### src/rtl/tile_bram_port_master.sv
// Host-side initiator for a tile's external BRAM port: moves one block-transfer
// command of 16-bit words between valid/ready streams and the tile's port A.
module tile_bram_port_master #(
    parameter int TILE_DIM = 2,
    parameter int ADDR_W   = 10,
    parameter int DATA_W   = 16
) (
    input  logic              clk,
    input  logic              reset,
    input  logic              cmd_valid,
    output logic              cmd_ready,
    input  logic              cmd_write,
    input  logic [7:0]        cmd_i,
    input  logic [7:0]        cmd_j,
    input  logic [ADDR_W-1:0] cmd_addr,
    input  logic [ADDR_W:0]   cmd_len,
    input  logic              wr_valid,
    output logic              wr_ready,
    input  logic [DATA_W-1:0] wr_data,
    output logic              rd_valid,
    input  logic              rd_ready,
    output logic [DATA_W-1:0] rd_data,
    output logic              done,
    output logic              err,
    output logic              busy,
    output logic              external,
    output logic [7:0]        BRAM_i,
    output logic [7:0]        BRAM_j,
    output logic              WEA,
    output logic [ADDR_W-1:0] ADDRA,
    output logic [DATA_W-1:0] DIA,
    input  logic [DATA_W-1:0] DOA,
    output logic              WEB,
    output logic [ADDR_W-1:0] ADDRB,
    output logic [DATA_W-1:0] DIB
);

    localparam int LEN_W = ADDR_W + 1;
    localparam logic [7:0] TILE_DIM_C = 8'(TILE_DIM);

    typedef enum logic [2:0] {
        ST_IDLE  = 3'd0,
        ST_WRITE = 3'd1,
        ST_READ  = 3'd2,
        ST_DRAIN = 3'd3,
        ST_FIN   = 3'd4
    } state_t;

    state_t             state_q, state_d;
    logic [ADDR_W-1:0]  cur_addr_q, cur_addr_d;
    logic [LEN_W-1:0]   remain_q, remain_d;
    logic [7:0]         bram_i_q, bram_i_d;
    logic [7:0]         bram_j_q, bram_j_d;
    logic               err_lat_q, err_lat_d;
    logic               inflight_q;

    logic [DATA_W-1:0]  fifo_mem_q [2];
    logic               fifo_wptr_q;
    logic               fifo_rptr_q;
    logic [1:0]         fifo_cnt_q;

    logic               cmd_ready_q, wr_ready_q, busy_q, external_q, done_q, err_q;

    logic               wr_fire_s;
    logic               pop_s;
    logic               issue_s;
    logic               illegal_s;
    logic [2:0]         occ_s;

    // Handshake qualifiers and read-issue throttle.
    always_comb begin
        wr_fire_s = (state_q == ST_WRITE) && wr_valid;
        pop_s     = (fifo_cnt_q != 2'd0) && rd_ready;
        // Words owed to the FIFO once this cycle's pop is taken out; never exceed 2.
        occ_s     = {1'b0, fifo_cnt_q} + {2'b00, inflight_q} - {2'b00, pop_s};
        issue_s   = (state_q == ST_READ) && (remain_q != {LEN_W{1'b0}}) && (occ_s < 3'd2);
        illegal_s = (cmd_len == {LEN_W{1'b0}}) || (cmd_i >= TILE_DIM_C) || (cmd_j >= TILE_DIM_C);
    end

    // Next-state and command-context update.
    always_comb begin
        state_d    = state_q;
        cur_addr_d = cur_addr_q;
        remain_d   = remain_q;
        bram_i_d   = bram_i_q;
        bram_j_d   = bram_j_q;
        err_lat_d  = err_lat_q;
        case (state_q)
            ST_IDLE: begin
                if (cmd_valid) begin
                    cur_addr_d = cmd_addr;
                    remain_d   = cmd_len;
                    bram_i_d   = cmd_i;
                    bram_j_d   = cmd_j;
                    err_lat_d  = illegal_s;
                    if (illegal_s) begin
                        state_d = ST_FIN;
                    end else if (cmd_write) begin
                        state_d = ST_WRITE;
                    end else begin
                        state_d = ST_READ;
                    end
                end else begin
                    state_d = ST_IDLE;
                end
            end
            ST_WRITE: begin
                if (wr_fire_s) begin
                    cur_addr_d = cur_addr_q + ADDR_W'(1);
                    remain_d   = remain_q - LEN_W'(1);
                    if (remain_q == LEN_W'(1)) begin
                        state_d = ST_FIN;
                    end else begin
                        state_d = ST_WRITE;
                    end
                end else begin
                    state_d = ST_WRITE;
                end
            end
            ST_READ: begin
                if (issue_s) begin
                    cur_addr_d = cur_addr_q + ADDR_W'(1);
                    remain_d   = remain_q - LEN_W'(1);
                    if (remain_q == LEN_W'(1)) begin
                        state_d = ST_DRAIN;
                    end else begin
                        state_d = ST_READ;
                    end
                end else begin
                    state_d = ST_READ;
                end
            end
            ST_DRAIN: begin
                if (occ_s == 3'd0) begin
                    state_d = ST_FIN;
                end else begin
                    state_d = ST_DRAIN;
                end
            end
            ST_FIN: begin
                state_d = ST_IDLE;
            end
            default: begin
                state_d = ST_IDLE;
            end
        endcase
    end

    // State, command context and status outputs registered from the next state.
    always_ff @(posedge clk or negedge reset) begin
        if (!reset) begin
            state_q     <= ST_IDLE;
            cur_addr_q  <= {ADDR_W{1'b0}};
            remain_q    <= {LEN_W{1'b0}};
            bram_i_q    <= 8'd0;
            bram_j_q    <= 8'd0;
            err_lat_q   <= 1'b0;
            inflight_q  <= 1'b0;
            cmd_ready_q <= 1'b0;
            wr_ready_q  <= 1'b0;
            busy_q      <= 1'b0;
            external_q  <= 1'b0;
            done_q      <= 1'b0;
            err_q       <= 1'b0;
        end else begin
            state_q     <= state_d;
            cur_addr_q  <= cur_addr_d;
            remain_q    <= remain_d;
            bram_i_q    <= bram_i_d;
            bram_j_q    <= bram_j_d;
            err_lat_q   <= err_lat_d;
            inflight_q  <= issue_s;
            cmd_ready_q <= (state_d == ST_IDLE);
            wr_ready_q  <= (state_d == ST_WRITE);
            busy_q      <= (state_d != ST_IDLE);
            external_q  <= (state_d == ST_WRITE) || (state_d == ST_READ) || (state_d == ST_DRAIN);
            done_q      <= (state_d == ST_FIN);
            err_q       <= (state_d == ST_FIN) && err_lat_d;
        end
    end

    // Two-entry read FIFO; DOA for the address issued last cycle is pushed now.
    always_ff @(posedge clk or negedge reset) begin
        if (!reset) begin
            fifo_mem_q[0] <= {DATA_W{1'b0}};
            fifo_mem_q[1] <= {DATA_W{1'b0}};
            fifo_wptr_q   <= 1'b0;
            fifo_rptr_q   <= 1'b0;
            fifo_cnt_q    <= 2'd0;
        end else begin
            if (inflight_q) begin
                fifo_mem_q[fifo_wptr_q] <= DOA;
                fifo_wptr_q             <= ~fifo_wptr_q;
            end else begin
                fifo_wptr_q             <= fifo_wptr_q;
            end
            if (pop_s) begin
                fifo_rptr_q <= ~fifo_rptr_q;
            end else begin
                fifo_rptr_q <= fifo_rptr_q;
            end
            fifo_cnt_q <= fifo_cnt_q + {1'b0, inflight_q} - {1'b0, pop_s};
        end
    end

    // Port A is driven combinationally in the cycle the word moves.
    always_comb begin
        WEA   = wr_fire_s;
        ADDRA = (wr_fire_s || issue_s) ? cur_addr_q : {ADDR_W{1'b0}};
        DIA   = wr_fire_s ? wr_data : {DATA_W{1'b0}};
    end

    assign cmd_ready = cmd_ready_q;
    assign wr_ready  = wr_ready_q;
    assign busy      = busy_q;
    assign external  = external_q;
    assign done      = done_q;
    assign err       = err_q;
    assign BRAM_i    = bram_i_q;
    assign BRAM_j    = bram_j_q;
    assign rd_valid  = (fifo_cnt_q != 2'd0);
    assign rd_data   = fifo_mem_q[fifo_rptr_q];
    assign WEB       = 1'b0;
    assign ADDRB     = {ADDR_W{1'b0}};
    assign DIB       = {DATA_W{1'b0}};

endmodule

### config.mk
export PLATFORM = asap7
export DESIGN_NAME = tile_bram_port_master
export DESIGN_NICKNAME = d
export VERILOG_FILES = /design/src/rtl/tile_bram_port_master.sv
export SDC_FILE = /design/constraint.sdc
export NUM_CORES = 1
export LEC_CHECK = 0
export BUFFER_PORTS_ARGS = -buffer_cell BUFx4_ASAP7_75t_R
export CAP_MARGIN = 20
export CORE_MARGIN = 1
export CORE_UTILIZATION = 30
export CORNER = TC
export DETAILED_ROUTE_END_ITERATION = 6
export PLACE_DENSITY = 0.52
export SYNTH_ARGS = -nofsm -noshare
export SYNTH_HDL_FRONTEND = slang
export SYNTH_SLANG_ARGS = --single-unit
### constraint.sdc
# times in ps, capacitances in fF
create_clock -name clk -period 660 [get_ports clk]
set_clock_uncertainty 5 [all_clocks]
set_input_delay 0 -clock clk [delete_from_list [all_inputs] [get_ports clk]]
set_output_delay 0 -clock clk [all_outputs]
set_load 0.5 [all_outputs]
-- Word-level counts from Yosys, hierarchy flattened
Index checks and enable logic that the tools add are counted.
- bits in latches: 0
- register bits after elaboration: 84
- logic and storage cells: 93
- bits of input ports: 75
- bits in read-only memories: 0
- memories kept: 0
- output and inout bits: 93
- memory bits (writable): 0
- muxes and demuxes: 27
- $lt $le $gt $ge: 6
- add/subtract/negate cells: 6
- equality and inequality tests: 11
- div/mod/pow operators: 0
- shift operators: 0
- multipliers: 0
- bitwise gates (word level): 4
- reduce and logical (&&, ||, !) cells: 21
- operator list (cell ; count):
    $mux W16 ; 5
    $mux W10 ; 4
    $mux W11 ; 3
    $pmux W11 S3 ; 1
    $bwmux W32 ; 1
    $pmux W10 S3 ; 1
    $mux W3 ; 6
    $demux W16 S1 ; 1
    $ge A8 B2 Y1 const B ; 2
    $eq A3 B2 Y1 const B ; 4
    $pmux W3 S4 ; 1
    $eq A11 B1 Y1 const B ; 1
    $logic_not A11 Y1 ; 1
    $reduce_bool A11 Y1 ; 1
    $sub A11 B1 Y11 const B ; 1
    $add A10 B1 Y10 const B ; 1
    $logic_not A3 Y1 ; 3
    $eq A3 B1 Y1 const B ; 2
    $logic_and A1 B1 Y1 ; 6
    $ne A2 B2 Y1 const B ; 3
    $reduce_bool A3 Y1 ; 2
    $logic_or A1 B1 Y1 ; 5
    $ge A2 B2 Y1 const B ; 2
    $not A1 Y2 ; 2
    13 further kinds ; 16

-- Logic depth before layout (Yosys ltp)
Gate-level depths: netlist of run 1.
- depth after elaboration: 10
- depth in mapped cells: 8
- depth with buffers taken out: 7

-- Worst setup path before layout of run 1
Ideal clock, no wire load.
- kind: register -> register
- start: register state_q[0]
- end: register cur_addr_q[8]
- setup time: 28.6 ps
- stages on the path, launching flop included: 9
- buffers on the path: 1
- arrival time: 268.6 ps
- clock period less this slack: 302.2 ps
- data required time: 626.4 ps
- slack: 357.8 ps
- path through: DFFASRHQNx1 -> INVx1 -> AND3x1 -> NAND2x1 -> INVx1 -> OAI21x1 -> BUFx2 -> AO32x1 -> AOI22x1
- cells in the longest elaborated chain, start to end: 5
- elaborated cells on any way between the ends: 12
- classes of those cells: eq/ne: 5; mux: 1; reduce/logical: 6
- ends and longest elaborated chain (item ; line ; text):
    start, declared ; 49 ; state_t state_q, state_d;
    start signal, assigned ; 166 ; state_q <= state_d;
    $eq A3 B2 Y1 ; 76, 88 ;
    $logic_and A1 B1 Y1 (2 in a row) ; 76 ; issue_s = (state_q == ST_READ) && (remain_q != {LEN_W{1'b0}}) && (occ_s < 3'd2);
    $ne A2 B2 Y1 (no source line) ; - ;
    $reduce_and A4 Y1 (no source line) ; - ;
    end signal, assigned ; 153 ; cur_addr_q <= {ADDR_W{1'b0}};
    end signal, assigned ; 167 ; cur_addr_q <= cur_addr_d;
    end, declared ; 50 ; logic [ADDR_W-1:0] cur_addr_q, cur_addr_d;
Several ways; a longest one is shown, not always the timed one.
A chain may end at the register's enable or synchronous reset.

==> results of run 1 <==
==> cell type report <==
class | count | area, µm² | area share [%]
inverter | 57 | 2.54 | 2.46
multi-input combinational | 317 | 32.3 | 31.3
tap | 112 | 3.27 | 3.16
sequential | 83 | 31.5 | 30.5
timing repair buffer | 316 | 27.3 | 26.4
clock buffer | 11 | 1.20 | 1.16
clock inverter | 5 | 0.437 | 0.423
tie | 110 | 4.81 | 4.66
==> cell usage after synthesis, types with 2 or more instances <==
cell type,number
OR3x1,13
NOR2x1,33
OA22x2,2
OR2x2,8
XOR2x2,3
AOI21x1,11
NAND2x1,31
AO21x1,59
BUFx2,53
INVx1,55
OAI22x1,7
AO32x1,11
BUFx3,6
OA211x2,3
OA21x2,24
AND5x1,2
AOI22x1,13
AO221x1,2
AND3x1,23
AND4x1,3
AND2x2,27
OR4x1,9
NOR3x1,2
AO22x1,7
OR5x1,2
OAI21x1,16
DFFASRHQNx1,83
==> worst max-delay path, delay by kind of cell (launching register included) <==
family          cells  cell delay [ps]
simple gates        3              185
compound gates      2              129
flops               1              118
buf+inv             2               58
==> flip-flops by register name, indices dropped and copies added (netlist names) <==
register / count
fifo_cnt_q: 2
state_q: 2
cmd_ready: 1
busy: 1
done: 1
BRAM_j: 8
inflight_q: 1
external: 1
fifo_wptr_q: 1
fifo_rptr_q: 1
remain_q: 11
err_lat_q: 1
wr_ready: 1
fifo_mem_q: 32
cur_addr_q: 10
err: 1
BRAM_i: 8
==> power by group through the flow <==
| stage | sequential (W) | combinational, W | clock, W |
|---|---|---|---|
| floorplan | 0.000130 | 0.0000470 | 0 |
| global placement | 0.000132 | 0.0000791 | 0 |
| detailed placement | 0.000132 | 0.0000795 | 0 |
| CTS | 0.000129 | 0.0000951 | 0.0000930 |
| global route | 0.000130 | 0.000101 | 0.0000980 |
| finish | 0.000129 | 0.0000951 | 0.0000911 |
==> path summary, 6_finish.rpt <==
| kind | from | slack [ps] | end |
|---|---|---|---|
| max | done$_DFF_PN0_ | 152 | cur_addr_q[0]$_DFFE_PN0P_ |
| min | reset | 3 | remain_q[3]$_DFFE_PN0P_ |
| max reg2reg | done$_DFF_PN0_ | 152 | cur_addr_q[0]$_DFFE_PN0P_ |
| min reg2reg | err_lat_q$_DFF_PN0_ | 50 | err_lat_q$_DFF_PN0_ |
| max in group asynchronous | reset | 597 | fifo_mem_q[9]$_DFFE_PN0P_ |
| min in group clk | cmd_i[2] | 3 | BRAM_i[2]$_DFFE_PN0P_ |
==> layer usage <==
metal  GRT usage, %  vias up  wire [µm]
M1                -     2377          -
M2             16.7     3325        712
M3             14.1      339        850
M4             2.21      103        140
M5             2.58        0         84
M6                0        0          0
M7                0        -          0
==> through the flow <==
step,utilization [%],area (µm²)
floorplan,-,75.7
global placement,38.4,89.0
detailed placement,38.4,89.0
CTS,44.4,103
global route,44.5,103
finish,44.5,103
==> cell families (layout without fill, tap and decap cells) <==
family,Yosys count,in the layout,share of synthesized area [%]
AO/OA/AOI/OAI,157,157,24.3
flip-flops,83,83,44.4
XOR/XNOR,4,4,0.904
other,2,110,0.123
AND/OR/NAND/NOR,156,156,20.3
buffers and inverters,117,389,9.97
==> impl_metrics.py, run 1 <==
metrics = {
    "sta": {
        "slew_headroom_pct": 13.5,
        "setup_slack_ps": 152,
        "rsz0062_at_grt": "false",
        "timing.fmax_mhz": 1970,
        "hold_violations": 0,
        "setup_viol": 0,
        "fin_hold_ws_ps": 3.43,
        "timing.final.crit_period_ps": 508,
        "worst_slew_pin_slew_ps": 277,
        "tns_ps": 0,
        "period_share_pct": 76.9,
        "drv_slew": 0,
    },
    "logic_synthesis": {
        "synth_seq_cells": 83,
        "yosysWarnings": 1,
        "syn_area_per_cell_um2": 0.137,
        "synth_cell_types": 38,
        "ys_top_cells_by_area": "DFFASRHQNx1, AO21x1, BUFx2",
        "syn_inst": 519,
        "syn_area_um2": 70.9,
        "ys.flop_type": "DFFASRHQNx1",
        "yosys.area.top_type_share_pct": 44.4,
        "seq_area_frac_synth_pct": 44.4,
        "yosys.area.top_type": "DFFASRHQNx1",
        "async_flop_share_pct": 100,
    },
    "power": {
        "p_total_w": 0.000315,
        "clkPwrFrac_pct": 28.9,
        "p_int_w": 0.000209,
        "p_leak_nw": 84.7,
        "power_density_mw_per_mm2": 3050,
        "p_switching_w": 0.000106,
        "seqPwrFrac_pct": 40.9,
        "ir_worst_vdd_mv": 0.926,
        "comb_power_share_pct": 30.2,
        "switching_share_pct": 33.5,
    },
    "outcome": {
        "status": "completed",
    },
    "final_layout": {
        "nNetsFinal": 969,
        "nFillCells": 1237,
        "final_cells": 1011,
        "layout_common_cells": "BUFx2, BUFx4, DFFASRHQNx1, TIEHIx1, AO21x1",
        "layout-drive-gt1-share_pct": 45.1,
        "syn_to_final_growth_pct": 45.6,
        "final_common_cell": "BUFx2",
        "antenna_cells": 0,
    },
    "clock_network": {
        "cts_buffer_depth": 2,
        "cts_setup_buffers": 0,
        "ctsHoldBuffers": 168,
        "cts_sinks": 83,
        "cts-root-buf": "BUFx4",
        "cts_tree": "built",
        "numCtsBuffers": 9,
        "clock_latency_ps": 66,
        "cts.clk_slew.worst_paths_ps": 27,
        "cts_max_level": 3,
    },
    "worst_hold_path": {
        "min-delay-path-class": "primary input to asynchronous set/reset pin",
    },
    "run": {
        "max_cap_violations": 0,
    },
    "detailed_routing": {
        "wl_per_cell_um": 1.77,
        "drc": 0,
        "dr_total_vias": 6144,
        "via_per_inst": 6.08,
        "drt_pre_antenna_iters": 4,
        "drt-total-wl_mm": 1.79,
        "drt_iter0_markers": 177,
        "ant_nets": 0,
    },
    "critical_path": {
        "reg2reg_depth": 7,
        "critical_path.cell_chain": "AND3x1, NAND2x1, INVx1, BUFx3, OAI21x1, NAND2x2, OA211x2",
        "crit_type": "register to register",
        "critPathLaunchType": "register",
        "endpoint_kind": "register",
        "critical_path_required_ps": 715,
        "crit_slowest_cell": "DFFASRHQNx1",
        "cpPeakStageDelay_ps": 118,
        "arrival_ps": 563,
        "cp_max_fo": 21,
    },
    "floorplan": {
        "num_rows": 56,
        "ios": 168,
        "die-width_um": 17.4,
        "start_util_pct": 30.6,
        "core_area_um2": 232,
        "die_h_um": 17.4,
        "die-area_um2": 302,
    },
    "placed_design": {
        "dpl.cell_count": 823,
        "gp_congestion": 0.548,
        "dpl.hpwl_mm": 1.23,
        "io_buffers": 140,
        "pre_cts_ws_ps": 166,
    },
    "grt": {
        "grt.overflow.total": 0,
        "grt_max_degree": 84,
        "grt_pass1_vias": 6010,
        "grt_use_total_pct": 7.26,
        "grt_pass1_wl_mm": 2.88,
    },
}
(Power assumes the default switching activity.)
==> run 2: changes to the inputs <==
==> constraint.sdc (replaced) <==
# times in ps, capacitances in fF
create_clock -name clk -period 470 [get_ports clk]
set_clock_uncertainty 5 [all_clocks]
set_input_delay 0 -clock clk [delete_from_list [all_inputs] [get_ports clk]]
set_output_delay 0 -clock clk [all_outputs]
set_load 0.5 [all_outputs]
==> run 2 against run 1 <==
  * Critical path depth unchanged
  * Wire length fell by 1.8%
  * Non-clock buffer count grew 6
  * Final cell count grew 0.59%
  * First-iteration DRC count down 64%
  * Clock power grew 47%
  * Sequential share of layout area down 0.18 points
  * Total power is 42% higher
  * Global-route usage down 0.18 points
  * Critical path type unchanged
==> impl_metrics.py, run 2 (synthesis gave the netlist of run 1 again) <==
metrics = {
    "detailed_routing": {
        "wl_m3_um": 829,
        "drt_iter0_markers": 63,
        "drt-m2-wl_um": 677,
        "drt_pre_antenna_iters": 4,
        "drt-total-wl_mm": 1.75,
        "via_per_inst": 6.01,
        "wl_m4_um": 151,
        "drc": 0,
        "dr_total_vias": 6111,
        "wl_per_cell_um": 1.72,
        "ant_nets": 0,
    },
    "clock_network": {
        "cts-root-buf": "BUFx4",
        "ctsHoldBuffers": 167,
        "cts_setup_buffers": 0,
        "clock_latency_ps": 66,
        "cts_sinks": 83,
        "cts_tree": "built",
        "numCtsBuffers": 9,
        "cts.clk_slew.worst_paths_ps": 28,
        "cts_max_level": 3,
        "cts_buffer_depth": 2,
    },
    "critical_path": {
        "critical_path.cell_chain": "INVx1, AND3x1, NAND2x1, INVx1, OAI21x1, NAND2x2, OA211x2",
        "cp_num_buf_inv": 2,
        "cpPeakStageDelay_ps": 79,
        "reg2reg_from": "state_q[0]$_DFF_PN0_",
        "crit_type": "register to register",
        "endpoint_kind": "register",
        "critPathLaunchType": "register",
        "critical_path_required_ps": 514,
        "crit_top_cell": "INVx1",
        "crit_slowest_cell": "NAND2x2",
        "startpoint": "state_q[0]$_DFF_PN0_",
        "path_delay_family": "simple AND/OR/NAND/NOR gates",
        "arrival_ps": 465,
        "cp_max_fo": 19,
    },
    "floorplan": {
        "start_util_pct": 30.6,
        "die-width_um": 17.4,
        "ios": 168,
        "num_rows": 56,
        "core_area_um2": 232,
        "die-area_um2": 302,
        "die_h_um": 17.4,
    },
    "placed_design": {
        "io_buffers": 140,
        "dpl.hpwl_mm": 1.21,
        "gp_congestion": 0.555,
        "pre_cts_ws_ps": 52.0,
    },
    "sta": {
        "setup_viol": 0,
        "setup_slack_ps": 49.0,
        "slew_headroom_pct": 42.5,
        "period_share_pct": 89.6,
        "drv_slew": 0,
        "tns_ps": 0,
        "rsz0062_at_grt": "false",
        "worst_slew_pin_slew_ps": 184,
        "hold_violations": 0,
        "timing.fmax_mhz": 2380,
        "timing.final.crit_period_ps": 421,
    },
    "grt": {
        "grt_max_degree": 84,
        "grt.overflow.total": 0,
        "grt_pass1_wl_mm": 2.82,
        "grt_pass1_vias": 6053,
        "grt_use_total_pct": 7.08,
    },
    "final_layout": {
        "layout_common_cells": "BUFx2, BUFx4, DFFASRHQNx1, TIEHIx1, AO21x1",
        "syn_to_final_growth_pct": 46.5,
        "reg_top3": "fifo_mem_q (32), remain_q (11), cur_addr_q (10)",
        "antenna_cells": 0,
        "layout-drive-gt1-share_pct": 45.4,
        "nNetsFinal": 975,
        "top_register": "fifo_mem_q",
        "final_common_cell": "BUFx2",
        "largest_reg_flops": 32,
        "nFillCells": 1202,
    },
    "outcome": {
        "status": "completed",
    },
    "run": {
        "max_cap_violations": 0,
    },
    "power": {
        "power_density_mw_per_mm2": 4310,
        "p_leak_nw": 85.7,
        "ir_worst_vdd_mv": 1.16,
        "p_total_w": 0.000448,
    },
    "worst_hold_path": {
        "min-delay-path-class": "primary input to asynchronous set/reset pin",
    },
}
==> run 2: cell count changes in the layout (fill, tap and decap cells not counted) <==
cell	before	now
BUFx3	4	9
INVx5	2	1
BUFx10	1	2
INVx3	3	4
==> run 2: worst paths after layout <==
check / to / slack, ps / depth (start not counted)
max: cur_addr_q[0]$_DFFE_PN0P_ / 49 / 7
min: remain_q[2]$_DFFE_PN0P_ / 0.6 / 5
max reg2reg: cur_addr_q[0]$_DFFE_PN0P_ / 49 / 7
min reg2reg: err_lat_q$_DFF_PN0_ / 51 / 1
max in group asynchronous: fifo_mem_q[22]$_DFFE_PN0P_ / 404 / 5
min in group clk: cur_addr_q[7]$_DFFE_PN0P_ / 3 / 6
==> run 2: through the flow <==
stage               cells  hold slack [ps]  util [%]  area [µm²]
floorplan             627            -26.2         -        75.7
global placement      828             28.2      38.6        89.5
detailed placement    828             28.5      38.6        89.5
CTS                  1011            0.250      44.6         103
global route         1017             1.40      44.8         104
finish               1017            0.595      44.8         104
==> run 2: layout make-up <==
cell class | count | area, µm² | area share, %
Timing Repair Buffer | 322 | 27.8 | 26.7
Multi-Input combinational cell | 317 | 32.3 | 31.1
Clock inverter | 5 | 0.408 | 0.393
Sequential cell | 83 | 31.5 | 30.3
Inverter | 57 | 2.54 | 2.44
Tap cell | 112 | 3.27 | 3.14
Tie cell | 110 | 4.81 | 4.63
Clock buffer | 11 | 1.33 | 1.28
==> run 2: tightest hold or removal path: cells and delay by family <==
kind,cells,cell delay (ps)
buffers and inverters,5,107
==> run 2: power breakdown <==
part | switching, W | internal (W)
clock network | 0.0000767 | 0.0000572
logic | 0.0000552 | 0.0000793
registers | 0.0000155 | 0.000164
total | 0.000147 | 0.000301
==> run 2: metal layers <==
layer	GRT usage (%)	part of all wire (%)	vias to the layer above
M1	-	-	2389
M2	16.1	39	3264
M3	13.6	47	351
M4	2.34	8.6	107
M5	2.83	5.5	0
M6	0	0	0
M7	0	0	-
==> run 3: changes to the inputs <==
--- a/config.mk
+++ b/config.mk
@@ -10,6 +10,7 @@
 export CORE_MARGIN = 1
 export CORE_UTILIZATION = 30
 export CORNER = TC
+export CTS_BUF_LIST = BUFx8_ASAP7_75t_R
 export DETAILED_ROUTE_END_ITERATION = 6
 export PLACE_DENSITY = 0.52
 export SYNTH_ARGS = -nofsm -noshare
==> run 3 against run 2 <==
  * Total power increased by 2.0%
  * Critical path type unchanged
  * First-iteration DRC count increased by 9.5%
  * Worst hold slack improved by 0.91 ps
==> impl_metrics.py, run 3 (synthesis gave the netlist of run 1 again) <==
metrics = {
    "power": {
        "comb_power_share_pct": 27.7,
        "p_switching_w": 0.000148,
        "p_int_w": 0.000309,
        "seqPwrFrac_pct": 39.5,
        "p_leak_nw": 80.0,
        "switching_share_pct": 32.3,
        "clkPwrFrac_pct": 32.8,
        "power_density_mw_per_mm2": 4610,
        "ir_worst_vdd_mv": 1.37,
    },
    "run": {
        "max_cap_violations": 0,
    },
    "sta": {
        "timing.fmax_mhz": 2410,
        "period_share_pct": 88.3,
        "setup_viol": 0,
        "slew_headroom_pct": 34.9,
        "worst_slew_pin_slew_ps": 208,
        "tns_ps": 0,
        "drv_slew": 0,
        "timing.final.crit_period_ps": 415,
        "hold_violations": 0,
        "rsz0062_at_grt": "false",
    },
    "floorplan": {
        "die-width_um": 17.4,
        "num_rows": 56,
        "ios": 168,
        "die_h_um": 17.4,
        "die-area_um2": 302,
        "core_area_um2": 232,
        "start_util_pct": 30.6,
    },
    "detailed_routing": {
        "drt_iter0_markers": 69,
        "wl_m3_um": 790,
        "ant_nets": 0,
        "drt-m2-wl_um": 688,
        "wl_m4_um": 143,
        "drt_pre_antenna_iters": 3,
        "drt-total-wl_mm": 1.71,
        "via_per_inst": 6.16,
        "wl_per_cell_um": 1.81,
        "drc": 0,
        "dr_total_vias": 5836,
    },
    "grt": {
        "grt_max_degree": 80,
        "grt_use_total_pct": 6.90,
        "grt.overflow.total": 0,
        "busiest_layer": "M2",
        "grt_pass1_vias": 5726,
        "grt_util_m2_pct": 15.9,
        "use_m3_pct": 13.0,
        "m4_usage_pct": 2.65,
        "grt_pass1_wl_mm": 2.73,
    },
    "clock_network": {
        "clock_latency_ps": 56,
        "cts_tree": "built",
        "numCtsBuffers": 9,
        "cts_sinks": 83,
        "cts-root-buf": "BUFx8",
        "cts_buffer_depth": 2,
        "cts.clk_slew.worst_paths_ps": 19,
        "cts_resized": 0,
        "cts_max_level": 3,
    },
    "final_layout": {
        "top_register": "fifo_mem_q",
        "nFillCells": 1193,
        "seq_area_um2": 31.5,
        "layout-drive-gt1-share_pct": 40.9,
        "multi_input_area_um2": 32.3,
        "post-route-util_pct": 42.8,
        "layout_common_cells": "BUFx4, BUFx2, DFFASRHQNx1, TIEHIx1, AO21x1",
        "largest_reg_flops": 32,
        "nNetsFinal": 906,
        "reg_top3": "fifo_mem_q (32), remain_q (11), cur_addr_q (10)",
        "syn_to_final_growth_pct": 39.8,
        "antenna_cells": 0,
        "final_common_cell": "BUFx4",
    },
    "critical_path": {
        "cpPeakStageDelay_ps": 73,
        "cp_num_buf_inv": 2,
        "cp_max_fo": 19,
        "arrival_ps": 460,
        "critical_path_required_ps": 515,
        "crit_slowest_cell": "DFFASRHQNx1",
        "crit_top_cell": "INVx1",
        "critical_path.cell_chain": "INVx1, AND3x1, NAND2x1, INVx1, OAI21x1, NAND2x2, OA211x2",
        "crit_type": "register to register",
        "path_delay_family": "simple AND/OR/NAND/NOR gates",
        "endpoint_kind": "register",
        "critPathLaunchType": "register",
    },
    "placed_design": {
        "gp_congestion": 0.555,
        "dpl.hpwl_mm": 1.21,
        "io_buffers": 140,
    },
    "outcome": {
        "status": "completed",
    },
    "worst_hold_path": {
        "min-delay-path-class": "primary input to register",
    },
}
-- run 3: cell count changes in the layout (fill, tap and decap cells not counted), sizes merged --
cell  change
BUF      -71
INV       +2
-- run 3: area by class of cell --
cell class                 count  area share, %
multi-input combinational    317           32.6
clock buffer                   9           1.59
timing repair buffer         253           22.9
tap                          112           3.29
inverter                      57           2.56
tie                          110           4.85
clock inverter                 7          0.529
sequential                    83           31.7
-- run 3: worst reg2reg max path: stages (launching register included) --
cell and delay, ps:
DFFASRHQNx1 73, INVx1 18, AND3x1 28, NAND2x1 59, INVx1 30, OAI21x1 68, NAND2x2 70, OA211x2 59
-- run 3: through the flow --
stage / instances / area, µm² / hold WS [ps] / worst slack [ps] / power, W
floorplan: 627 / 75.7 / -26.2 / 168 / 0.000248
global placement: 828 / 89.5 / 28.2 / 53.9 / 0.000297
detailed placement: 828 / 89.5 / 28.5 / 52.0 / 0.000297
CTS: 948 / 99.1 / 0.926 / 49.0 / 0.000461
global route: 948 / 99.1 / 0.241 / 28.8 / 0.000475
finish: 948 / 99.1 / 1.50 / 55.0 / 0.000457
-- run 3: worst paths after layout --
path | from | end | slack [ps] | cells past startpoint
min in group asynchronous | reset | state_q[1]$_DFF_PN0_ | 6 | 3
setup / recovery | state_q[0]$_DFF_PN0_ | cur_addr_q[0]$_DFFE_PN0P_ | 55 | 7
hold reg to reg | err_lat_q$_DFF_PN0_ | err_lat_q$_DFF_PN0_ | 51 | 1
hold / removal | cmd_addr[4] | cur_addr_q[4]$_DFFE_PN0P_ | 2 | 5
setup reg to reg | state_q[0]$_DFF_PN0_ | cur_addr_q[0]$_DFFE_PN0P_ | 55 | 7
max in group asynchronous | reset | state_q[0]$_DFF_PN0_ | 370 | 4
-- run 3: repair_timing --
item / 4_1_cts / 5_1_grt
hold endpoints to repair: 158 / 0
setup buffers: 0 / 0
hold buffers: 104 / 0
-- run 3: routing by layer --
layer	share of wire [%]	vias up
M1	-	2251
M2	40	3141
M3	46	330
M4	8.3	114
M5	5.3	0
M6	0	0
M7	0	-
-- run 3: power groups by stage --
stage | registers [W] | logic [W] | clock network (W)
finish | 0.000181 | 0.000127 | 0.000150
global route | 0.000182 | 0.000134 | 0.000159
CTS | 0.000181 | 0.000128 | 0.000152
detailed placement | 0.000184 | 0.000113 | 0
global placement | 0.000184 | 0.000112 | 0
floorplan | 0.000182 | 0.0000660 | 0
